The PDK used here is ASAP7 with modified .lib files: the timing, capacitance and power values were changed, while the .lef, .gds and wire RC files are unchanged. All results below are for the modified .lib, and differ from what the original PDK gives.

## src/rtl/t5_wbarb.sv

```systemverilog
// Data-first arbiter merging the core's instruction and data ports onto one memory bus; grant one cycle after stb, ack passes through combinationally.
// A master waits on its ack, with no other backpressure; a dropped stb aborts the cycle; a watchdog forces an ack with zero data after TOUT cycles.
module t5_wbarb #(
  parameter int DMAX = 4,
  parameter int TOUT = 255
) (
  input  logic        sys_clk,
  input  logic        sys_rst,
  input  logic [29:0] iwb_adr,
  input  logic        iwb_stb,
  input  logic        iwb_wre,
  input  logic [3:0]  iwb_sel,
  output logic [31:0] iwb_dat,
  output logic        iwb_ack,
  input  logic [29:0] dwb_adr,
  input  logic [31:0] dwb_dto,
  input  logic [3:0]  dwb_sel,
  input  logic        dwb_wre,
  input  logic        dwb_stb,
  output logic [31:0] dwb_dti,
  output logic        dwb_ack,
  output logic [29:0] mwb_adr,
  output logic [31:0] mwb_dto,
  output logic [3:0]  mwb_sel,
  output logic        mwb_wre,
  output logic        mwb_stb,
  input  logic [31:0] mwb_dti,
  input  logic        mwb_ack,
  output logic        mwb_bto
);

  typedef enum logic [1:0] {IDLE, GNTI, GNTD} state_t;

  localparam logic [3:0]  DMAX_C  = 4'(DMAX);
  localparam logic [15:0] TOUT_M1 = 16'(TOUT - 1);

  state_t      state, state_nxt;
  logic [3:0]  dcnt, dcnt_nxt;
  logic [15:0] wdog, wdog_nxt;
  logic        bto_nxt;
  logic        gnt_stb;
  logic        done;

  always_ff @(posedge sys_clk or posedge sys_rst) begin
    if (sys_rst) begin
      state   <= IDLE;
      dcnt    <= 4'd0;
      wdog    <= 16'd0;
      mwb_bto <= 1'b0;
    end else begin
      state   <= state_nxt;
      dcnt    <= dcnt_nxt;
      wdog    <= wdog_nxt;
      mwb_bto <= bto_nxt;
    end
  end

  always_comb begin
    state_nxt = state;
    dcnt_nxt  = dcnt;
    wdog_nxt  = 16'd0;
    bto_nxt   = mwb_bto;
    gnt_stb   = 1'b0;
    done      = 1'b0;
    mwb_adr   = 30'd0;
    mwb_dto   = 32'd0;
    mwb_sel   = 4'd0;
    mwb_wre   = 1'b0;
    mwb_stb   = 1'b0;
    iwb_ack   = 1'b0;
    dwb_ack   = 1'b0;
    iwb_dat   = mwb_dti;
    dwb_dti   = mwb_dti;

    case (state)
      GNTI: begin
        mwb_adr = iwb_adr;
        mwb_sel = iwb_sel;
        mwb_wre = iwb_wre;
        gnt_stb = iwb_stb;
      end
      GNTD: begin
        mwb_adr = dwb_adr;
        mwb_sel = dwb_sel;
        mwb_wre = dwb_wre;
        mwb_dto = dwb_dto;
        gnt_stb = dwb_stb;
      end
      default: begin
        // Data wins unless instruction fetch has waited out DMAX data grants.
        if (dwb_stb && (!iwb_stb || dcnt < DMAX_C))
          state_nxt = GNTD;
        else if (iwb_stb)
          state_nxt = GNTI;
      end
    endcase

    if (state != IDLE) begin
      mwb_stb = gnt_stb;
      if (mwb_ack) begin
        done = 1'b1;
      end else if (!gnt_stb) begin
        state_nxt = IDLE;
      end else if (wdog == TOUT_M1) begin
        // Forced termination: the master sees an ack carrying zero data.
        done    = 1'b1;
        iwb_dat = 32'd0;
        dwb_dti = 32'd0;
        bto_nxt = 1'b1;
      end else begin
        wdog_nxt = wdog + 16'd1;
      end
    end

    if (done) begin
      state_nxt = IDLE;
      if (state == GNTI) begin
        iwb_ack  = 1'b1;
        dcnt_nxt = 4'd0;
      end else begin
        dwb_ack  = 1'b1;
        if (!iwb_stb)
          dcnt_nxt = 4'd0;
        else if (dcnt < DMAX_C)
          dcnt_nxt = dcnt + 4'd1;
        else
          dcnt_nxt = DMAX_C;
      end
    end
  end

endmodule

```

## config.mk

```make
export PLATFORM = asap7
export DESIGN_NAME = t5_wbarb
export DESIGN_NICKNAME = d
export VERILOG_FILES = /design/src/rtl/t5_wbarb.sv
export SDC_FILE = /design/constraint.sdc
export NUM_CORES = 1
export LEC_CHECK = 0
export BUFFER_PORTS_ARGS = -buffer_cell BUFx2_ASAP7_75t_R
export CAP_MARGIN = 5
export CORE_MARGIN = 1
export CORE_UTILIZATION = 31
export CORNER = TC
export DETAILED_ROUTE_END_ITERATION = 16
export PLACE_DENSITY = 0.76
export SLEW_MARGIN = 20
export SYNTH_ARGS = -nofsm -noshare
export SYNTH_HDL_FRONTEND = slang
export SYNTH_SLANG_ARGS = --single-unit
export TC_NLDM_LIB_FILES = /design/modified/asap7sc7p5t_AO_RVT_TT_nldm_211120.lib /design/modified/asap7sc7p5t_INVBUF_RVT_TT_nldm_220122.lib /design/modified/asap7sc7p5t_OA_RVT_TT_nldm_211120.lib /design/modified/asap7sc7p5t_SIMPLE_RVT_TT_nldm_211120.lib /design/modified/asap7sc7p5t_SEQ_RVT_TT_nldm_220123.lib
```

## constraint.sdc

```tcl
# times in ps, capacitances in fF
create_clock -name sys_clk -period 490 [get_ports sys_clk]
set_input_delay 49 -clock sys_clk [delete_from_list [all_inputs] [get_ports sys_clk]]
set_output_delay 49 -clock sys_clk [all_outputs]
set_load 1 [all_outputs]
```

## asap7_excerpts/config.mk

```make
# From asap7/config.mk (excerpt)
# The design's config.mk overrides what is set with ?=.
export DONT_USE_CELLS          = *x1p*_ASAP7* *xp*_ASAP7*
export DONT_USE_CELLS          += SDF* ICG*
export MIN_ROUTING_LAYER       ?= M2
export MIN_CLK_ROUTING_LAYER   ?= M4
export MAX_ROUTING_LAYER       ?= M7
```

## asap7_excerpts/tech.lef

```lef
# From asap7/lef/asap7_tech_1x_201209.lef (excerpt)
LAYER M2
  TYPE ROUTING ;
  DIRECTION HORIZONTAL ;
  WIDTH 0.018 ;
  PITCH 0.045 0.036 ;
END M2
LAYER M3
  TYPE ROUTING ;
  DIRECTION VERTICAL ;
  PITCH 0.036 ;
  WIDTH 0.018 ;
END M3
LAYER M4
  TYPE ROUTING ;
  DIRECTION HORIZONTAL ;
  PITCH 0.048 ;
  WIDTH 0.024 ;
END M4
LAYER M5
  TYPE ROUTING ;
  DIRECTION VERTICAL ;
  PITCH 0.048 ;
  WIDTH 0.024 ;
END M5
LAYER M6
  TYPE ROUTING ;
  DIRECTION HORIZONTAL ;
  PITCH 0.064 ;
  WIDTH 0.032 ;
END M6
LAYER M7
  TYPE ROUTING ;
  DIRECTION VERTICAL ;
  PITCH 0.064 ;
  WIDTH 0.032 ;
  TYPE ROUTING ;
  DIRECTION VERTICAL ;
END M7
# From asap7/lef/asap7sc7p5t_28_R_1x_220121a.lef (excerpt)
SITE asap7sc7p5t
  CLASS CORE ;
  SIZE 0.054 BY 0.270 ;
END asap7sc7p5t
```

## asap7_excerpts/setRC.tcl

```tcl
# From asap7/setRC.tcl (excerpt)
# Resistance in kohm and capacitance in fF, per um of wire. Final timing uses extracted values instead.
set_layer_rc -layer M2 -resistance 4.62311E-02 -capacitance 1.84542E-01
set_layer_rc -layer M3 -resistance 3.63251E-02 -capacitance 1.53955E-01
set_layer_rc -layer M4 -resistance 2.03083E-02 -capacitance 1.89434E-01
set_layer_rc -layer M5 -resistance 1.93005E-02 -capacitance 1.71593E-01
set_layer_rc -layer M6 -resistance 1.18619E-02 -capacitance 1.76146E-01
set_layer_rc -layer M7 -resistance 1.25311E-02 -capacitance 1.47030E-01
set_wire_rc -signal -resistance 3.23151E-02 -capacitance 1.73323E-01
set_wire_rc -clock -resistance 5.13971E-02 -capacitance 1.44549E-01
```

## asap7_excerpts/modified/cells.lib

```liberty
/* modified .lib (not the original values) */
/* An excerpt, not the whole library; the values are the modified ones that the flow read. Cells:
   for some kinds of gate, the type with the most instances after synthesis (run 1). Some cells of
   the worst setup path after synthesis (run 1) are included. Delay tables are given for some arcs
   of that path, cut to the rows and columns near its slews and loads. The other tables are samples,
   cut to their first index points. All files have the units and conditions of the first. Everything
   else is left out. */
/* /design/modified/asap7sc7p5t_AO_RVT_TT_nldm_211120.lib (modified) */
library (asap7sc7p5t_AO_RVT_TT_nldm_211120) {
  delay_model : table_lookup;
  capacitive_load_unit (1,ff);
  leakage_power_unit : "1pW";
  time_unit : "1ps";
  voltage_unit : "1V";
  input_threshold_pct_fall : 50;
  input_threshold_pct_rise : 50;
  nom_voltage : 0.7;
  output_threshold_pct_fall : 50;
  output_threshold_pct_rise : 50;
  slew_lower_threshold_pct_fall : 10;
  slew_lower_threshold_pct_rise : 10;
  slew_upper_threshold_pct_fall : 90;
  slew_upper_threshold_pct_rise : 90;
  lu_table_template (delay_template_7x7_x1) {
    variable_1 : input_net_transition;
    variable_2 : total_output_net_capacitance;
  }
  power_lut_template (power_template_7x7_x1) {
    variable_1 : input_transition_time;
    variable_2 : total_output_net_capacitance;
  }
  cell (AO22x1_ASAP7_75t_R) {
    area : 0.13122;
    leakage_power () {
      value : 59.2245;
    }
    pin (Y) {
      direction : output;
      function : "(A1 * A2) + (B1 * B2)";
      max_capacitance : 46.08;
      timing () {
        related_pin : "A1";
        timing_sense : positive_unate;
        timing_type : combinational;
        cell_rise (delay_template_7x7_x1) {
          index_1 ("5, 10");
          index_2 ("0.72, 1.44, 2.88");
          values ( \
            "14.6732, 17.1789, 21.5551", \
            "15.4998, 18.0037, 22.3799" \
          );
        }
      }
      internal_power () {
        related_pin : "B2";
        when : "(!A1 * !A2 * B1)";
        rise_power (power_template_7x7_x1) {
          index_1 ("5, 10");
          index_2 ("0.72, 1.44");
          values ( \
            "0.129686, 0.135001", \
            "0.12615, 0.130922" \
          );
        }
      }
    }
    pin (A1) {
      direction : input;
      capacitance : 0.309827;
    }
    pin (A2) {
      direction : input;
      capacitance : 0.339118;
    }
    pin (B1) {
      direction : input;
      capacitance : 0.329454;
    }
    pin (B2) {
      direction : input;
      capacitance : 0.351457;
    }
  }
}
/* /design/modified/asap7sc7p5t_INVBUF_RVT_TT_nldm_220122.lib (modified) */
library (asap7sc7p5t_INVBUF_RVT_TT_nldm_211120) {
  lu_table_template (delay_template_7x7_x1) {
    variable_1 : input_net_transition;
    variable_2 : total_output_net_capacitance;
  }
  cell (BUFx2_ASAP7_75t_R) {
    area : 0.0729;
    leakage_power () {
      value : 102.319;
    }
    pin (Y) {
      direction : output;
      function : "A";
      max_capacitance : 92.16;
      timing () {
        related_pin : "A";
        timing_sense : positive_unate;
        timing_type : combinational;
        cell_fall (delay_template_7x7_x1) {
          index_1 ("5, 10, 20");
          index_2 ("1.44, 2.88, 5.76");
          values ( \
            "11.8202, 13.7713, 17.1395", \
            "12.8988, 14.8638, 18.2324", \
            "15.254, 17.1642, 20.4899" \
          );
        }
      }
    }
    pin (A) {
      direction : input;
      capacitance : 0.400709;
    }
  }
  cell (INVx1_ASAP7_75t_R) {
    area : 0.04374;
    leakage_power () {
      value : 49.1124;
    }
    pin (Y) {
      direction : output;
      function : "!A";
      max_capacitance : 46.08;
      timing () {
        related_pin : "A";
        timing_sense : negative_unate;
        timing_type : combinational;
        cell_rise (delay_template_7x7_x1) {
          index_1 ("5, 10, 20");
          index_2 ("0.72, 1.44, 2.88");
          values ( \
            "3.93708, 5.60951, 8.87803", \
            "4.95864, 6.62106, 9.86835", \
            "6.60812, 8.7031, 12.0638" \
          );
        }
      }
    }
    pin (A) {
      direction : input;
      capacitance : 0.421551;
    }
  }
}
/* /design/modified/asap7sc7p5t_OA_RVT_TT_nldm_211120.lib (modified) */
library (asap7sc7p5t_OA_RVT_TT_nldm_211120) {
  lu_table_template (delay_template_7x7_x1) {
    variable_1 : input_net_transition;
    variable_2 : total_output_net_capacitance;
  }
  cell (OA211x2_ASAP7_75t_R) {
    area : 0.11664;
    leakage_power () {
      value : 101.405;
    }
    pin (Y) {
      direction : output;
      function : "(A1 * B * C) + (A2 * B * C)";
      max_capacitance : 92.16;
      timing () {
        related_pin : "A1";
        timing_sense : positive_unate;
        timing_type : combinational;
        cell_rise (delay_template_7x7_x1) {
          index_1 ("5, 10");
          index_2 ("1.44, 2.88, 5.76");
          values ( \
            "14.848, 17.211, 21.1563", \
            "15.6433, 18.0093, 21.9498" \
          );
        }
      }
    }
    pin (A1) {
      direction : input;
      capacitance : 0.42464;
    }
    pin (A2) {
      direction : input;
      capacitance : 0.44971;
    }
    pin (B) {
      direction : input;
      capacitance : 0.342616;
    }
    pin (C) {
      direction : input;
      capacitance : 0.351875;
    }
  }
}
/* /design/modified/asap7sc7p5t_SIMPLE_RVT_TT_nldm_211120.lib (modified) */
library (asap7sc7p5t_SIMPLE_RVT_TT_nldm_211120) {
  lu_table_template (delay_template_7x7_x1) {
    variable_1 : input_net_transition;
    variable_2 : total_output_net_capacitance;
  }
  power_lut_template (power_template_7x7_x1) {
    variable_1 : input_transition_time;
    variable_2 : total_output_net_capacitance;
  }
  cell (AND2x2_ASAP7_75t_R) {
    area : 0.08748;
    pin (Y) {
      direction : output;
      function : "(A * B)";
      max_capacitance : 92.16;
      timing () {
        related_pin : "B";
        timing_sense : positive_unate;
        timing_type : combinational;
        cell_fall (delay_template_7x7_x1) {
          index_1 ("5, 10, 20");
          index_2 ("1.44, 2.88, 5.76");
          values ( \
            "12.1649, 14.1453, 17.536", \
            "13.2467, 15.2381, 18.6269", \
            "15.5984, 17.5769, 20.975" \
          );
        }
      }
    }
    pin (A) {
      direction : input;
      capacitance : 0.381828;
    }
    pin (B) {
      direction : input;
      capacitance : 0.415794;
    }
  }
  cell (AND3x1_ASAP7_75t_R) {
    area : 0.08748;
    leakage_power () {
      value : 49.3724;
    }
    pin (Y) {
      direction : output;
      function : "(A * B * C)";
      max_capacitance : 46.08;
      internal_power () {
        related_pin : "C";
        rise_power (power_template_7x7_x1) {
          index_1 ("5, 10");
          index_2 ("0.72, 1.44");
          values ( \
            "0.150955, 0.15754", \
            "0.145991, 0.152274" \
          );
        }
      }
    }
    pin (A) {
      direction : input;
      capacitance : 0.465906;
    }
    pin (B) {
      direction : input;
      capacitance : 0.436882;
    }
    pin (C) {
      direction : input;
      capacitance : 0.436309;
    }
  }
  cell (NAND2x1_ASAP7_75t_R) {
    area : 0.08748;
    leakage_power () {
      value : 77.5502;
    }
    pin (Y) {
      direction : output;
      function : "(!A) + (!B)";
      max_capacitance : 46.08;
    }
    pin (A) {
      direction : input;
      capacitance : 0.693128;
    }
    pin (B) {
      direction : input;
      capacitance : 0.693232;
    }
  }
  cell (NAND3x1_ASAP7_75t_R) {
    area : 0.16038;
    pin (Y) {
      direction : output;
      function : "(!A) + (!B) + (!C)";
      max_capacitance : 46.08;
      timing () {
        related_pin : "C";
        timing_sense : negative_unate;
        timing_type : combinational;
        cell_fall (delay_template_7x7_x1) {
          index_1 ("20, 40");
          index_2 ("1.44, 2.88");
          values ( \
            "8.7787, 11.3882", \
            "10.3981, 13.2683" \
          );
        }
      }
    }
    pin (A) {
      direction : input;
      capacitance : 0.905506;
    }
    pin (B) {
      direction : input;
      capacitance : 0.882231;
    }
    pin (C) {
      direction : input;
      capacitance : 0.8456;
    }
  }
  cell (NOR2x1_ASAP7_75t_R) {
    area : 0.08748;
    leakage_power () {
      value : 60.7265;
    }
    pin (Y) {
      direction : output;
      function : "(!A * !B)";
      max_capacitance : 46.08;
      timing () {
        related_pin : "A";
        timing_sense : negative_unate;
        timing_type : combinational;
        cell_rise (delay_template_7x7_x1) {
          index_1 ("5, 10, 20");
          index_2 ("1.44, 2.88, 5.76, 11.52");
          values ( \
            "10.2644, 14.9582, 24.2768, 42.87", \
            "11.5601, 16.2783, 25.6142, 44.2148", \
            "13.8582, 18.6017, 27.961, 46.5981" \
          );
        }
      }
    }
    pin (A) {
      direction : input;
      capacitance : 0.670911;
    }
    pin (B) {
      direction : input;
      capacitance : 0.681511;
    }
  }
  cell (OR2x2_ASAP7_75t_R) {
    area : 0.08748;
    leakage_power () {
      value : 93.1153;
    }
    pin (Y) {
      direction : output;
      function : "(A) + (B)";
      max_capacitance : 92.16;
    }
    pin (A) {
      direction : input;
      capacitance : 0.461112;
    }
    pin (B) {
      direction : input;
      capacitance : 0.473895;
    }
  }
  cell (OR4x1_ASAP7_75t_R) {
    area : 0.10206;
    pin (Y) {
      direction : output;
      function : "(A) + (B) + (C) + (D)";
      max_capacitance : 46.08;
      timing () {
        related_pin : "C";
        timing_sense : positive_unate;
        timing_type : combinational;
        cell_fall (delay_template_7x7_x1) {
          index_1 ("5, 10, 20, 40");
          index_2 ("0.72, 1.44, 2.88, 5.76");
          values ( \
            "30.2174, 33.6311, 39.1886, 48.4572", \
            "31.0986, 34.518, 40.0677, 49.3368", \
            "32.7967, 36.2289, 41.7635, 51.0415", \
            "36.0377, 39.4588, 44.9845, 54.2439" \
          );
        }
      }
    }
    pin (A) {
      direction : input;
      capacitance : 0.542519;
    }
    pin (B) {
      direction : input;
      capacitance : 0.502188;
    }
    pin (C) {
      direction : input;
      capacitance : 0.498477;
    }
    pin (D) {
      direction : input;
      capacitance : 0.516181;
    }
  }
  cell (TIEHIx1_ASAP7_75t_R) {
    area : 0.04374;
    leakage_power () {
      value : 0.622551;
    }
    pin (H) {
      direction : output;
      function : "1";
    }
  }
  cell (XOR2x2_ASAP7_75t_R) {
    area : 0.16038;
    leakage_power () {
      value : 141.184;
    }
    pin (Y) {
      direction : output;
      function : "(A * !B) + (!A * B)";
      max_capacitance : 92.16;
      timing () {
        related_pin : "A";
        timing_sense : positive_unate;
        timing_type : combinational;
        when : "!B";
        cell_rise (delay_template_7x7_x1) {
          index_1 ("5, 10");
          index_2 ("1.44, 2.88, 5.76");
          values ( \
            "16.798, 19.6469, 24.5294", \
            "17.6777, 20.5247, 25.4071" \
          );
        }
      }
    }
    pin (A) {
      direction : input;
      capacitance : 0.819545;
    }
    pin (B) {
      direction : input;
      capacitance : 0.865108;
    }
  }
}
/* /design/modified/asap7sc7p5t_SEQ_RVT_TT_nldm_220123.lib (modified) */
library (asap7sc7p5t_SEQ_RVT_TT_nldm_220123) {
  lu_table_template (delay_template_7x7) {
    variable_1 : input_net_transition;
    variable_2 : total_output_net_capacitance;
  }
  power_lut_template (passive_power_template_7x1) {
    variable_1 : input_transition_time;
  }
  cell (DFFASRHQNx1_ASAP7_75t_R) {
    area : 0.37908;
    leakage_power () {
      value : 167.362;
    }
    pin (QN) {
      direction : output;
      function : "IQN";
      max_capacitance : 46.08;
      timing () {
        related_pin : "CLK";
        timing_sense : non_unate;
        timing_type : rising_edge;
        cell_fall (delay_template_7x7) {
          index_1 ("5, 10, 20");
          index_2 ("1.44, 2.88");
          values ( \
            "39.5304, 45.7069", \
            "40.7034, 46.8829", \
            "42.9875, 49.1682" \
          );
        }
      }
    }
    pin (CLK) {
      direction : input;
      capacitance : 0.310142;
      internal_power () {
        when : "(!D * !RESETN * !SETN * !QN)";
        rise_power (passive_power_template_7x1) {
          index_1 ("5, 10");
          values ( \
            "0.309736, 0.306365" \
          );
        }
      }
    }
    pin (D) {
      direction : input;
      capacitance : 0.376325;
    }
    pin (RESETN) {
      direction : input;
      capacitance : 0.495659;
    }
    pin (SETN) {
      direction : input;
      capacitance : 0.723232;
    }
    ff (IQN,IQNN) {
      clear : "!SETN";
      clocked_on : "CLK";
      next_state : "!D";
      preset : "!RESETN";
    }
  }
}
```

(results with the modified .lib)
# --- Yosys cells after proc, flatten, opt, wreduce, memory -nomap -nowiden ---
# Cells that the tools add are included.
totals:
  reg_bits: 23
  input_bits: 139
classes:
  n_addsub: 2
  magnitude_cmp: 1
  eq_ne: 3
  muxes: 32
  n_bitwise: 1
  reduce_logical: 6
op_table:
  columns: ["operator", "count"]
  rows:
  - ["32-bit 2-to-1 mux", 5]
  - ["16-bit 2-to-1 mux", 4]
  - ["30-bit one-hot mux with 2 select lines", 1]
  - ["16-bit by 1-bit adder with 16-bit output, second input constant", 1]
  - ["16-bit by 8-bit equality test with 1-bit output, second input constant", 1]
  - ["2-bit 2-to-1 mux", 7]
  - ["4-bit 2-to-1 mux", 3]
  - ["1-bit 2-to-1 mux", 9]
  - ["4-bit one-hot mux with 2 select lines", 1]
  - ["4-bit by 1-bit adder with 4-bit output, second input constant", 1]
  - ["4-bit by 3-bit < comparator with 1-bit output, second input constant", 1]
  - ["1-bit one-hot mux with 2 select lines", 2]
  - ["4-bit AND reduction", 1]
  - ["2-bit by 1-bit equality test with 1-bit output, second input constant", 1]
  - ["2-bit equality test, second input constant", 1]
  - ["2-bit nonzero test", 1]
  - ["2-bit OR reduction", 1]
  - ["1-bit logical AND", 1]
  - ["1-bit zero test", 1]
  - ["1-bit logical OR", 1]
  - ["1-bit NOT", 1]

# --- Longest topological paths before layout ---
# Gate-level depths: netlist (run 1).
depth:
  word_depth: 9
  mapped_depth: 9
  ltp_nobuf: 5

# --- Worst setup path after synthesis (run 1) ---
# No wires, ideal clock.
synth_path:
  kind: "flip-flop to output port"
  from: "reg wdog[6]"
  to: "out iwb_dat[22]"
  t_arrival_ps: 190.0
  path_slack_ps: 251.0
  stages_incl_launch_ff: 8
  path_buffers: 2
  path_cell_list: "DFFASRHQNx1 -> OR4x1 -> OR4x1 -> NOR2x1 -> NAND3x1 -> BUFx2 -> AND2x2 -> BUFx2"
synth_between:
  elab_chain_cells: 5
synth_lines:
  columns: ["element", "line", "text"]
  rows:
  - ["from (decl)", "39", "logic [15:0] wdog, wdog_nxt;"]
  - ["from (signal assigned)", "53", "wdog <= wdog_nxt;"]
  - ["16-bit by 8-bit equality test with 1-bit output", "104", "end else if (wdog == TOUT_M1) begin"]
  - ["32-bit 2-to-1 mux (4 in series)", null, null]
  - ["to (decl)", "13", "output logic [31:0] iwb_dat,"]
# No other way between the ends.

# --- Worst setup path in the final report (run 1) ---
layout_path:
  from: "reg state[0]"
  to: "out iwb_dat[0]"
layout_between:
  elab_chain_cells: 5
layout_lines:
  columns: ["element", "line", "text"]
  rows:
  - ["from (decl)", "37", "state_t state, state_nxt;"]
  - ["from (signal assigned)", "51", "state <= state_nxt;"]
  - ["2-bit equality test / 2-bit by 1-bit equality test with 1-bit output (equally long branches)", "75", "case (state)"]
  - ["1-bit one-hot mux with 2 select lines", "75", null]
  - ["32-bit 2-to-1 mux", "102", "end else if (!gnt_stb) begin"]
  - ["32-bit 2-to-1 mux", "100", "if (mwb_ack) begin"]
  - ["32-bit 2-to-1 mux *", "98", "if (state != IDLE) begin"]
# Mark *: on every way between the ends. The rest lies on a longest branch, timed or not.

# --- Cells and area after synthesis (run 1), for the excerpt's cell types ---
synth_cells_by_type:
  columns: ["lib_cell", "count", "total_area_um2"]
  rows:
  - ["BUFx2", 54, 3.937]
  - ["AND3x1", 47, 4.112]
  - ["AND2x2", 41, 3.587]
  - ["AO22x1", 36, 4.724]
  - ["DFFASRHQNx1", 22, 8.340]
  - ["NAND2x1", 19, 1.662]
  - ["INVx1", 10, 0.437]
  - ["OR2x2", 8, 0.700]
  - ["OR4x1", 5, 0.510]
  - ["XOR2x2", 2, 0.321]
  - ["OA211x2", 2, 0.233]
  - ["NOR2x1", 2, 0.175]
  - ["NAND3x1", 1, 0.160]
  - ["TIEHIx1", 1, 0.044]
  - ["types not in the excerpt (15)", 24, 2.829]
  - ["total", 274, 31.770]

# --- Slew, load and delay along the worst setup path after synthesis (run 1) ---
# No wires, ideal clock.
synth_launch:
  kind: "flip-flop to output port"
  launch_clock_arrival_ps: 0.0
synth_arcs:
  columns: ["lib_cell", "pins", "edges", "in_slew_ps", "output_load_fF", "arc_delay_ps"]
  rows:
  - ["DFFASRHQNx1", "CLK -> QN", "rise -> fall", 0.0, 1.63, 39.2]
  - ["OR4x1", "C -> Y", "fall -> fall", 19.8, 2.54, 40.4]
  - ["OR4x1", "C -> Y", "fall -> fall", 22.2, 1.61, 37.3]
  - ["NOR2x1", "A -> Y", "fall -> rise", 17.1, 3.25, 19.1]
  - ["NAND3x1", "C -> Y", "rise -> fall", 27.8, 2.45, 11.3]
  - ["BUFx2", "A -> Y", "fall -> fall", 13.4, 4.44, 17.5]
  - ["AND2x2", "B -> Y", "fall -> fall", 12.4, 1.40, 13.8]
  - ["BUFx2", "A -> Y", "fall -> fall", 6.3, 1.00, 11.5]
synth_capture:
  t_arrival_ps: 190.0
  required_ps: 441.0
  path_slack_ps: 251.0

(results with the modified .lib)
==> metrics.txt, run 1 <==
# TYPE chip_impl_metric gauge
chip_impl_info{name="run_status",value="finished clean"} 1
chip_impl_metric{name="vias",unit=""} 3673
chip_impl_info{name="clockRootBuffer",value="BUFx2"} 1
chip_impl_metric{name="slew-limit-headroom",unit="%"} 60.2
chip_impl_metric{name="max_cap_violations",unit=""} 0
chip_impl_info{name="worst_setup_path_end_kind",value="output port"} 1
chip_impl_metric{name="final_min_period_over_clock_period",unit="%"} 70.3
chip_impl_metric{name="drt-total-wl",unit="mm"} 1.18
chip_impl_metric{name="rows",unit=""} 37
chip_impl_metric{name="initial_util",unit="%"} 31.7
chip_impl_metric{name="drt_first_iter_violations",unit=""} 52
chip_impl_metric{name="postSynthCellCount",unit=""} 274
chip_impl_metric{name="top_level_ports",unit=""} 274
chip_impl_metric{name="worst-endpoint-required",unit="ps"} 441
chip_impl_metric{name="antenna-diode-count",unit=""} 0
chip_impl_metric{name="ys_warn_count",unit=""} 1
chip_impl_metric{name="ant_nets",unit=""} 0
chip_impl_metric{name="die-width",unit="um"} 12.1
chip_impl_metric{name="cts_repair_resize_count",unit=""} 0
chip_impl_metric{name="clock_sinks",unit=""} 22
chip_impl_metric{name="placeableCoreArea",unit="um2"} 100
chip_impl_metric{name="clockBufferDepth",unit=""} 2
chip_impl_metric{name="mappedNetlistArea",unit="um2"} 31.8
chip_impl_info{name="tritoncts",value="built"} 1
chip_impl_metric{name="cts_buffer_count",unit=""} 3
chip_impl_metric{name="routability_congestion_estimate_from_global_placement",unit=""} 0.566
chip_impl_metric{name="cts_hold_buffers",unit=""} 0
chip_impl_metric{name="final_core_util",unit="%"} 50.9
chip_impl_metric{name="drive_gt1_share",unit="%"} 65.0
chip_impl_metric{name="post_drt_via_cell_ratio",unit=""} 6.21
chip_impl_metric{name="maximum_resistive_drop_on_vdd",unit="V"} 0.00246
chip_impl_metric{name="postSynthAreaPerCell",unit="um2"} 0.116
chip_impl_metric{name="grt_max_degree",unit=""} 38
chip_impl_metric{name="grt_pass1_vias",unit=""} 3521
chip_impl_info{name="min-delay-path-class",value="flop to flop"} 1
chip_impl_metric{name="drt_drc_violations_left",unit=""} 0
chip_impl_metric{name="design.final.nets",unit=""} 657
chip_impl_metric{name="critPathArrivalTime",unit="ps"} 296
chip_impl_metric{name="area.growth.synth_to_final",unit="%"} 60.7
chip_impl_metric{name="finalMaxSlewViolations",unit=""} 0
chip_impl_info{name="final_cell_mix",value="276 x BUFx2, 47 x AND3x1, 41 x AND2x2"} 1
chip_impl_metric{name="die-height",unit="um"} 12.1
chip_impl_metric{name="ys_seq_area_share",unit="%"} 26.3
chip_impl_info{name="mostFrequentLayoutCell",value="BUFx2"} 1
chip_impl_metric{name="slew_worst_pin",unit="ps"} 127
chip_impl_metric{name="place.port_buffers",unit=""} 273
chip_impl_metric{name="routed_wire_length_per_instance",unit="um"} 2.00
chip_impl_metric{name="reg2reg_setup_slack",unit="ps"} 224
chip_impl_metric{name="fillers",unit=""} 552
chip_impl_metric{name="gr-total-overflow",unit=""} 0
chip_impl_metric{name="setup_viol",unit=""} 0
chip_impl_metric{name="fin_worst_skew",unit="ps"} 2.06
chip_impl_info{name="setup_repair_after_global_routing_missed_its_margin",value="false"} 1
chip_impl_metric{name="cts.clk_slew.worst_paths",unit="ps"} 19
chip_impl_metric{name="p_leak",unit="nW"} 27.2
chip_impl_metric{name="first_pass_grt_wire_length",unit="mm"} 1.77
chip_impl_metric{name="p_per_area",unit="nW/um2"} 5380
chip_impl_metric{name="cts_setup_buffers",unit=""} 0
chip_impl_metric{name="clock.fmax",unit="MHz"} 2900
chip_impl_metric{name="drt_first_pass_iters",unit=""} 2
chip_impl_info{name="worstSetupPathType",value="flop to output port"} 1
chip_impl_metric{name="clk_latency",unit="ps"} 27
chip_impl_metric{name="hold_viol_final",unit=""} 0
chip_impl_metric{name="highest_net_fanout_along_the_worst_path",unit=""} 37
chip_impl_metric{name="postSynthRegisterBits",unit=""} 22
chip_impl_metric{name="place_hpwl",unit="mm"} 1.04
chip_impl_metric{name="die-area",unit="um2"} 147
chip_impl_metric{name="cts.htree.levels",unit=""} 1
chip_impl_metric{name="synthDistinctLibCells",unit=""} 29
chip_impl_metric{name="setup_total_negative_slack",unit="ps"} 0
chip_impl_metric{name="finalWorstPathRequiredPeriod",unit="ps"} 345
chip_impl_info{name="cp_launch_type",value="flop"} 1
chip_impl_metric{name="grt_usage",unit="%"} 9.08
## per-layer routing
layer	share of wire (%)	vias up	wire length, um	global-route usage [%]
M1	-	1389	-	-
M2	32	1727	379	19.5
M3	41	370	482	15.6
M4	14	187	161	3.84
M5	14	0	160	6.34
M6	0	0	0	0
M7	0	-	0	0
## worst max-delay path: stages (launching register included)
cell and delay (ps):
DFFASRHQNx1 88, AND2x2 44, AO22x1 35, NAND3x1 51
AND2x2 25, BUFx2 12
## final timing paths
path	start	endpoint	cells after the start
max reg2reg	state[0]$_DFF_PP0_	wdog[12]$_DFF_PP0_	4
min in group asynchronous	sys_rst	mwb_bto$_DFFE_PP0P_	2
min reg2reg	mwb_bto$_DFFE_PP0P_	mwb_bto$_DFFE_PP0P_	1
max in group asynchronous	sys_rst	wdog[4]$_DFF_PP0_	2
max	state[0]$_DFF_PP0_	iwb_dat[0]	5
min	mwb_bto$_DFFE_PP0P_	mwb_bto$_DFFE_PP0P_	1
## cell type report
type / count / area [um2] / share of cell area [%]
clock buffer: 4 / 0.394 / 0.771
inverter: 11 / 0.496 / 0.971
multi-input combinational: 185 / 18.8 / 36.8
sequential: 22 / 8.34 / 16.3
tap: 74 / 2.16 / 4.23
tie: 22 / 0.962 / 1.88
timing repair buffer: 273 / 19.9 / 39.0
## where the power goes
part           internal, mW  leakage, nW  switching [mW]
clock                0.0148        0.333          0.0120
combinational         0.120         25.0          0.0709
sequential           0.0469         1.88         0.00992
## kinds of logic (layout without fill, tap and decap cells)
group / after synthesis / after routing / synth area share [%]
other cells: 1 / 22 / 0.138
xor+xnor: 2 / 2 / 1.01
flops: 22 / 22 / 26.3
buf+inv: 66 / 288 / 14.4
simple gates: 134 / 134 / 37.9
compound gates: 49 / 49 / 20.3
## synth_stat cells
library cell  count  area, um2
AND2x2           41       3.59
AND2x4            1      0.146
AND3x1           47       4.11
AND4x1            3      0.306
AO21x1            3      0.262
AO22x1           36       4.72
AO31x2            1      0.233
AO32x1            1      0.117
AOI21x1           1      0.117
AOI221x1          2      0.408
BUFx2            54       3.94
BUFx6f            1      0.146
DFFASRHQNx1      22       8.34
INVx1            10      0.437
INVx2             1     0.0583
NAND2x1          19       1.66
NAND3x1           1      0.160
NOR2x1            2      0.175
OA211x2           2      0.233
OA21x2            1      0.102
OA33x2            1      0.146
OAI21x1           1      0.117
OR2x2             8      0.700
OR3x1             5      0.437
OR4x1             5      0.510
OR4x2             1      0.117
OR5x1             1      0.117
TIEHIx1           1     0.0437
XOR2x2            2      0.321
## state kept, by name, summed over array words and instances, names as in the netlist
| name | cells |
|---|---|
| dcnt | 3 |
| mwb_bto | 1 |
| state | 2 |
| wdog | 16 |
## per-stage QoR
step           hold WS [ps]  setup WS [ps]  total power, mW  area [um2]  cells
5_1_grt                35.1            128            0.287        51.1    591
6_report               33.9            145            0.275        51.1    591
3_5_place_dp           34.2            181            0.250        50.7    587
2_1_floorplan          32.6            251            0.179        32.7    295
4_1_cts                34.0            149            0.276        51.1    591
3_3_place_gp           34.1            188            0.248        50.7    587
(Power assumes the default switching activity.)
==> run 2: changes to the inputs <==
--- a/config.mk
+++ b/config.mk
@@ -5,13 +5,14 @@
 export SDC_FILE = /design/constraint.sdc
 export NUM_CORES = 1
 export LEC_CHECK = 0
+export ABC_AREA = 1
 export BUFFER_PORTS_ARGS = -buffer_cell BUFx2_ASAP7_75t_R
 export CAP_MARGIN = 5
 export CORE_MARGIN = 1
 export CORE_UTILIZATION = 31
 export CORNER = TC
 export DETAILED_ROUTE_END_ITERATION = 16
-export PLACE_DENSITY = 0.76
+export PLACE_DENSITY = 0.72
 export SLEW_MARGIN = 20
 export SYNTH_ARGS = -nofsm -noshare
 export SYNTH_HDL_FRONTEND = slang
==> constraint.sdc (replaced) <==
# times in ps, capacitances in fF
create_clock -name sys_clk -period 350 [get_ports sys_clk]
set_input_delay 35 -clock sys_clk [delete_from_list [all_inputs] [get_ports sys_clk]]
set_output_delay 35 -clock sys_clk [all_outputs]
set_load 1 [all_outputs]
(results with the modified .lib)
==> run 2 against run 1 <==
Critical path depth is 1 higher. Wire length grew 8.0%. Global-route usage fell by 0.91 points. Critical endpoint is now mwb_sel[3]. Flip-flop and latch count unchanged. Sequential power increased by 36%. Register-to-register slack got worse by 54 ps. Final cell count rose by 22%. Clock skew down 0.52 ps. Via count is 12% higher. Clock power rose by 69%.
==> metrics.txt, run 2 <==
# TYPE chip_impl_metric gauge
chip_impl_metric{name="grt_usage",unit="%"} 8.17
chip_impl_metric{name="detailedPlace.worstSlack",unit="ps"} 137
chip_impl_metric{name="clockBufferDepth",unit=""} 2
chip_impl_metric{name="drt_first_pass_iters",unit=""} 3
chip_impl_metric{name="fin_worst_skew",unit="ps"} 1.54
chip_impl_metric{name="asyncSetResetFlopFracSynth",unit="%"} 100
chip_impl_metric{name="path_buf_inv",unit=""} 4
chip_impl_metric{name="synthDistinctLibCells",unit=""} 24
chip_impl_metric{name="routability_congestion_estimate_from_global_placement",unit=""} 0.565
chip_impl_info{name="synth_ff_type",value="DFFASRHQNx1"} 1
chip_impl_metric{name="placeableCoreArea",unit="um2"} 125
chip_impl_metric{name="reg2reg_setup_slack",unit="ps"} 170
chip_impl_metric{name="dpl-instance-area",unit="um2"} 59.5
chip_impl_metric{name="hold_viol_final",unit=""} 0
chip_impl_info{name="mostFrequentLayoutCell",value="BUFx2"} 1
chip_impl_metric{name="vias",unit=""} 4123
chip_impl_metric{name="grt_max_degree",unit=""} 43
chip_impl_metric{name="post_drt_via_cell_ratio",unit=""} 5.72
chip_impl_metric{name="p_leak",unit="nW"} 34.0
chip_impl_metric{name="p_comb_share",unit="%"} 75.9
chip_impl_metric{name="drt-total-wl",unit="mm"} 1.28
chip_impl_metric{name="postSynthRegisterBits",unit=""} 22
chip_impl_metric{name="worst-endpoint-required",unit="ps"} 315
chip_impl_metric{name="rows",unit=""} 41
chip_impl_metric{name="place_hpwl",unit="mm"} 1.13
chip_impl_metric{name="cts_repair_resize_count",unit=""} 0
chip_impl_info{name="cp_slowest_cell",value="INVx1"} 1
chip_impl_metric{name="slew_worst_pin",unit="ps"} 121
chip_impl_metric{name="p_seq_share",unit="%"} 15.2
chip_impl_metric{name="drt_drc_violations_left",unit=""} 0
chip_impl_info{name="biggestRegsByFlops",value="wdog: 16 flops, dcnt: 3 flops, state: 2 flops"} 1
chip_impl_metric{name="design.final.nets",unit=""} 779
chip_impl_metric{name="ant_nets",unit=""} 0
chip_impl_metric{name="ys_seq_area_share",unit="%"} 20.9
chip_impl_metric{name="sw_frac_of_total",unit="%"} 40.0
chip_impl_metric{name="top_level_ports",unit=""} 274
chip_impl_info{name="synth.most_common_cell",value="INVx1"} 1
chip_impl_metric{name="cellInternalPower",unit="mW"} 0.305
chip_impl_metric{name="place.port_buffers",unit=""} 273
chip_impl_metric{name="die-area",unit="um2"} 178
chip_impl_info{name="setup_repair_after_global_routing_missed_its_margin",value="false"} 1
chip_impl_metric{name="cts_hold_buffers",unit=""} 0
chip_impl_metric{name="netSwitchingPower",unit="mW"} 0.203
chip_impl_metric{name="drt_first_iter_violations",unit=""} 52
chip_impl_metric{name="route.layer.m2.wl",unit="um"} 416
chip_impl_metric{name="critPathArrivalTime",unit="ps"} 216
chip_impl_metric{name="final_min_period_over_clock_period",unit="%"} 71.7
chip_impl_info{name="cp_top_family",value="buffers and inverters"} 1
chip_impl_metric{name="gr-total-overflow",unit=""} 0
chip_impl_info{name="min-delay-path-class",value="input pin to async pin"} 1
chip_impl_metric{name="postSynthAreaPerCell",unit="um2"} 0.103
chip_impl_metric{name="largest_register_ffs",unit=""} 16
chip_impl_metric{name="die-height",unit="um"} 13.3
chip_impl_metric{name="wl_m4",unit="um"} 193
chip_impl_metric{name="layout_setup_ws",unit="ps"} 99.1
chip_impl_info{name="largest_area_contributor_in_the_netlist",value="DFFASRHQNx1"} 1
chip_impl_metric{name="max_cap_violations",unit=""} 0
chip_impl_metric{name="final_cell_area",unit="um2"} 60.0
chip_impl_info{name="run_status",value="finished clean"} 1
chip_impl_metric{name="setup_total_negative_slack",unit="ps"} 0
chip_impl_metric{name="finalWorstPathRequiredPeriod",unit="ps"} 251
chip_impl_metric{name="mappedNetlistArea",unit="um2"} 39.9
chip_impl_info{name="tritoncts",value="built"} 1
chip_impl_metric{name="cts_setup_buffers",unit=""} 0
chip_impl_metric{name="first_pass_grt_wire_length",unit="mm"} 1.93
chip_impl_metric{name="p_per_area",unit="nW/um2"} 8480
chip_impl_metric{name="clock_sinks",unit=""} 22
chip_impl_metric{name="synth_top_area_share",unit="%"} 20.9
chip_impl_metric{name="cts_buffer_count",unit=""} 3
chip_impl_info{name="critPathMostFrequentCell",value="INVx1"} 1
chip_impl_metric{name="routed_wire_length_per_instance",unit="um"} 1.77
chip_impl_info{name="worstSetupPathType",value="flop to output port"} 1
chip_impl_metric{name="initial_util",unit="%"} 31.9
chip_impl_info{name="registers.top_by_ff_count",value="wdog"} 1
chip_impl_metric{name="clk_latency",unit="ps"} 32
chip_impl_metric{name="drive_gt1_share",unit="%"} 47.4
chip_impl_info{name="worst_setup_path_end_kind",value="output port"} 1
chip_impl_metric{name="cts.clk_slew.worst_paths",unit="ps"} 13
chip_impl_metric{name="wl_m3",unit="um"} 523
chip_impl_metric{name="slew-limit-headroom",unit="%"} 62.3
chip_impl_info{name="leading_cell_types_by_count_after_synthesis",value="101 x INVx1, 79 x NAND2x1, 44 x BUFx2, 42 x OAI21x1, 35 x AO22x1"} 1
chip_impl_metric{name="clock.fmax",unit="MHz"} 3990
chip_impl_info{name="synth_area_leaders",value="DFFASRHQNx1 21%, NAND2x1 17%, OAI21x1 12%"} 1
chip_impl_metric{name="cts.htree.levels",unit=""} 1
chip_impl_metric{name="antenna-diode-count",unit=""} 0
chip_impl_metric{name="grt_pass1_vias",unit=""} 3889
chip_impl_metric{name="die-width",unit="um"} 13.3
chip_impl_metric{name="area.growth.synth_to_final",unit="%"} 50.3
chip_impl_metric{name="clock_power_share",unit="%"} 8.9
chip_impl_metric{name="ys_warn_count",unit=""} 1
chip_impl_metric{name="highest_net_fanout_along_the_worst_path",unit=""} 42
chip_impl_info{name="crit_chain",value="INVx1 -> NAND2x1 -> INVx1 -> BUFx6f -> AO22x1 -> BUFx2"} 1
chip_impl_info{name="final_cell_mix",value="273 x BUFx2, 101 x INVx1, 79 x NAND2x1"} 1
chip_impl_info{name="clockRootBuffer",value="BUFx4"} 1
chip_impl_metric{name="setup_viol",unit=""} 0
chip_impl_info{name="cp_launch_type",value="flop"} 1
chip_impl_metric{name="postSynthCellCount",unit=""} 389
chip_impl_metric{name="crit_path_max_incr_delay",unit="ps"} 50
chip_impl_metric{name="finalMaxSlewViolations",unit=""} 0
chip_impl_metric{name="maximum_resistive_drop_on_vdd",unit="V"} 0.00607
## run 2: changes by cell type after synthesis, sizes merged, moves of 5 or more
| cell | previous run | this run |
|---|---|---|
| OR4 | 6 | 0 |
| NOR2 | 2 | 13 |
| BUF | 55 | 50 |
| AND2 | 42 | 6 |
| NAND2 | 19 | 82 |
| OAI21 | 1 | 42 |
| AND3 | 47 | 14 |
| OR2 | 8 | 1 |
| INV | 11 | 105 |
## run 2: power groups by stage
stage	combinational (mW)	sequential, mW	clock [mW]
after floorplan	0.245	0.0764	0
after global placement	0.384	0.0783	0
after detailed placement	0.387	0.0787	0
after CTS	0.389	0.0775	0.0462
after global routing	0.407	0.0781	0.0476
final	0.386	0.0773	0.0454
## run 2: final cells by class
cell class              instances  area [um2]
inverters                     105        4.65
tie cells                      22       0.962
clock buffers                   4       0.481
repair buffers                275        20.1
well taps                      82        2.39
fillers                       644        65.0
flip-flops and latches         22        8.34
multi-input cells             211        23.0
## run 2: cells by family (layout without fill, tap and decap cells)
kind of cell	after synthesis	count (layout)	synth area share, %
other	1	22	0.110
DFF	22	22	20.9
xor gates and xnor gates	2	2	0.804
buffers and inverters	155	384	21.3
and+or+nand+nor	122	122	30.5
AOI/OAI and AO/OA	87	87	26.4
## run 2: worst paths after layout
check	startpoint	endpoint	cells past startpoint
worst max register to register	wdog[4]$_DFF_PP0_	wdog[1]$_DFF_PP0_	7
worst min-delay path	sys_rst	mwb_bto$_DFFE_PP0P_	2
max in group asynchronous	sys_rst	wdog[12]$_DFF_PP0_	2
worst min register to register	mwb_bto$_DFFE_PP0P_	mwb_bto$_DFFE_PP0P_	1
worst max-delay path	state[1]$_DFF_PP0_	mwb_sel[3]	6
min in group sys_clk	iwb_stb	state[0]$_DFF_PP0_	4
## run 2: layer usage
metal  vias up  share of wire, %  GRT usage (%)
M1        1631                 -              -
M2        1963                33           16.8
M3         364                41           15.0
M4         165                15           4.07
M5           0                11           4.66
M6           0                 0              0
M7           -                 0              0
## run 2: per-stage QoR
stage	power [mW]	cells	hold WS (ps)	utilization (%)
after global routing	0.533	721	24.6	48.0
after CTS	0.513	721	22.3	48.0
after global placement	0.462	717	33.6	47.6
after floorplan	0.322	410	32.6	-
after detailed placement	0.466	717	33.8	47.6
final	0.508	721	21.4	48.0
==> run 3: changes to the inputs <==
==> constraint.sdc (replaced) <==
# times in ps, capacitances in fF
create_clock -name sys_clk -period 257 [get_ports sys_clk]
set_input_delay 25.7 -clock sys_clk [delete_from_list [all_inputs] [get_ports sys_clk]]
set_output_delay 25.7 -clock sys_clk [all_outputs]
set_load 1 [all_outputs]
(results with the modified .lib)
==> run 3 against run 2 <==
Final cell count shrank 0.14%. Critical endpoint is now iwb_dat[12]. Largest cell class unchanged. Clock power up 2%. Critical path depth up 2. Flip-flop and latch count is the same. Global-route usage shrank 0.066 points.
==> metrics.txt, run 3 (synthesized netlist as in run 2, its figures left out) <==
# TYPE chip_impl_metric gauge
chip_impl_info{name="registers.top_by_ff_count",value="wdog"} 1
chip_impl_metric{name="cts_buffer_count",unit=""} 3
chip_impl_metric{name="top_level_ports",unit=""} 274
chip_impl_metric{name="setup_total_negative_slack",unit="ps"} 0
chip_impl_metric{name="maximum_resistive_drop_on_vdd",unit="V"} 0.00830
chip_impl_metric{name="cts_hold_buffers",unit=""} 0
chip_impl_metric{name="fin_worst_skew",unit="ps"} 1.40
chip_impl_info{name="worst_r2r_endpoint",value="wdog[5]$_DFF_PP0_"} 1
chip_impl_metric{name="final_cell_area",unit="um2"} 59.8
chip_impl_metric{name="grt_usage",unit="%"} 8.10
chip_impl_metric{name="layout_setup_ws",unit="ps"} 34.6
chip_impl_metric{name="fillers",unit=""} 623
chip_impl_metric{name="grt_max_degree",unit=""} 68
chip_impl_metric{name="final_min_period_over_clock_period",unit="%"} 86.6
chip_impl_metric{name="clock.fmax",unit="MHz"} 4500
chip_impl_info{name="cp_launch_type",value="flop"} 1
chip_impl_metric{name="place_hpwl",unit="mm"} 1.12
chip_impl_info{name="min-delay-path-class",value="input pin to async pin"} 1
chip_impl_metric{name="worst_hold_slack",unit="ps"} 13.5
chip_impl_metric{name="dpl-instance-area",unit="um2"} 59.5
chip_impl_info{name="final_cell_mix",value="273 x BUFx2, 101 x INVx1, 79 x NAND2x1"} 1
chip_impl_metric{name="finalWorstPathRequiredPeriod",unit="ps"} 222
chip_impl_metric{name="detailedPlace.worstSlack",unit="ps"} 71.6
chip_impl_info{name="r2r_start",value="wdog[4]$_DFF_PP0_"} 1
chip_impl_info{name="tritoncts",value="built"} 1
chip_impl_metric{name="drt_drc_violations_left",unit=""} 0
chip_impl_metric{name="drive_gt1_share",unit="%"} 47.3
chip_impl_metric{name="gr-total-overflow",unit=""} 0
chip_impl_metric{name="cts_repair_resize_count",unit=""} 0
chip_impl_metric{name="max_cap_violations",unit=""} 0
chip_impl_metric{name="vias",unit=""} 4078
chip_impl_metric{name="finalMaxSlewViolations",unit=""} 0
chip_impl_metric{name="cts.htree.levels",unit=""} 1
chip_impl_metric{name="clock_sinks",unit=""} 22
chip_impl_metric{name="critPathArrivalTime",unit="ps"} 197
chip_impl_metric{name="reg2reg_depth",unit=""} 7
chip_impl_metric{name="hold_viol_final",unit=""} 0
chip_impl_metric{name="cts.clk_slew.worst_paths",unit="ps"} 12
chip_impl_metric{name="setup_viol",unit=""} 0
chip_impl_metric{name="initial_util",unit="%"} 31.9
chip_impl_metric{name="slew_worst_pin",unit="ps"} 102
chip_impl_metric{name="highest_net_fanout_along_the_worst_path",unit=""} 33
chip_impl_metric{name="place.port_buffers",unit=""} 273
chip_impl_metric{name="routability_congestion_estimate_from_global_placement",unit=""} 0.541
chip_impl_metric{name="die-height",unit="um"} 13.3
chip_impl_info{name="biggestRegsByFlops",value="wdog: 16 flops, dcnt: 3 flops, state: 2 flops"} 1
chip_impl_metric{name="area.growth.synth_to_final",unit="%"} 50.1
chip_impl_metric{name="rows",unit=""} 41
chip_impl_info{name="clockRootBuffer",value="BUFx4"} 1
chip_impl_metric{name="first_pass_grt_wire_length",unit="mm"} 1.91
chip_impl_metric{name="routed_wire_length_per_instance",unit="um"} 1.77
chip_impl_metric{name="worst-endpoint-required",unit="ps"} 231
chip_impl_metric{name="ant_nets",unit=""} 0
chip_impl_metric{name="p_per_area",unit="nW/um2"} 11300
chip_impl_info{name="run_status",value="finished clean"} 1
chip_impl_metric{name="drt_first_pass_iters",unit=""} 2
chip_impl_metric{name="final_core_util",unit="%"} 47.9
chip_impl_info{name="setup_repair_after_global_routing_missed_its_margin",value="false"} 1
chip_impl_metric{name="grt_pass1_vias",unit=""} 3783
chip_impl_info{name="worst_setup_path_end_kind",value="output port"} 1
chip_impl_metric{name="largest_register_ffs",unit=""} 16
chip_impl_metric{name="placeableCoreArea",unit="um2"} 125
chip_impl_metric{name="clockBufferDepth",unit=""} 2
chip_impl_info{name="worstSetupPathType",value="flop to output port"} 1
chip_impl_metric{name="antenna-diode-count",unit=""} 0
chip_impl_metric{name="slew-limit-headroom",unit="%"} 68.2
chip_impl_metric{name="cts_setup_buffers",unit=""} 0
chip_impl_info{name="mostFrequentLayoutCell",value="BUFx2"} 1
chip_impl_metric{name="drt_first_iter_violations",unit=""} 53
chip_impl_metric{name="clk_latency",unit="ps"} 31
chip_impl_metric{name="p_leak",unit="nW"} 34.0
chip_impl_metric{name="die-area",unit="um2"} 178
chip_impl_metric{name="die-width",unit="um"} 13.3
chip_impl_metric{name="design.final.nets",unit=""} 779
chip_impl_metric{name="drt-total-wl",unit="mm"} 1.27
chip_impl_metric{name="reg2reg_setup_slack",unit="ps"} 87
chip_impl_metric{name="post_drt_via_cell_ratio",unit=""} 5.66
[run 3: metal layers]
metal / track usage [%] / vias up / routed length [um]
M1: - / 1630 / -
M2: 17.2 / 1900 / 419
M3: 14.4 / 378 / 516
M4: 3.87 / 170 / 182
M5: 4.80 / 0 / 154
M6: 0 / 0 / 0
M7: 0 / - / 0
[run 3: worst max-delay path by stage]
| stage | end | slack, ps | startpoint |
|---|---|---|---|
| floorplan | iwb_dat[10] | 94 | wdog[8]$_DFF_PP0_ |
| global placement | dwb_dti[31] | 74 | wdog[0]$_DFF_PP0_ |
| detailed placement | iwb_dat[1] | 72 | wdog[4]$_DFF_PP0_ |
| CTS | iwb_dat[1] | 37 | wdog[4]$_DFF_PP0_ |
| global route | iwb_dat[12] | 26 | state[1]$_DFF_PP0_ |
| finish | iwb_dat[12] | 35 | state[1]$_DFF_PP0_ |
[run 3: metrics by stage]
stage / power, mW / std cells
finish: 0.675 / 720
detailed placement: 0.633 / 717
global route: 0.711 / 720
floorplan: 0.438 / 410
global placement: 0.629 / 717
CTS: 0.682 / 720
[run 3: worst max-delay path, stage by stage, from the launching register on]
cell and delay [ps]:
DFFASRHQNx1 47, INVx1 9, NAND2x1 10, OAI22x1 11
AND2x4 14, INVx2 26, OAI21x1 10, INVx1 8
BUFx2 12
[run 3: area by class of cell]
cell class / instances / area (um2) / share of cell area (%)
inverter: 105 / 4.65 / 7.77
timing repair buffer: 275 / 20.2 / 33.7
tap: 82 / 2.39 / 4.00
sequential: 22 / 8.34 / 13.9
tie: 22 / 0.962 / 1.61
multi-input combinational: 211 / 23.0 / 38.4
clock buffer: 3 / 0.306 / 0.512
[run 3: power breakdown]
group	leakage [nW]	internal, mW	switching, mW
Sequential	1.89	0.0953	0.00982
Combinational	31.8	0.281	0.243
Clock	0.269	0.0239	0.0224
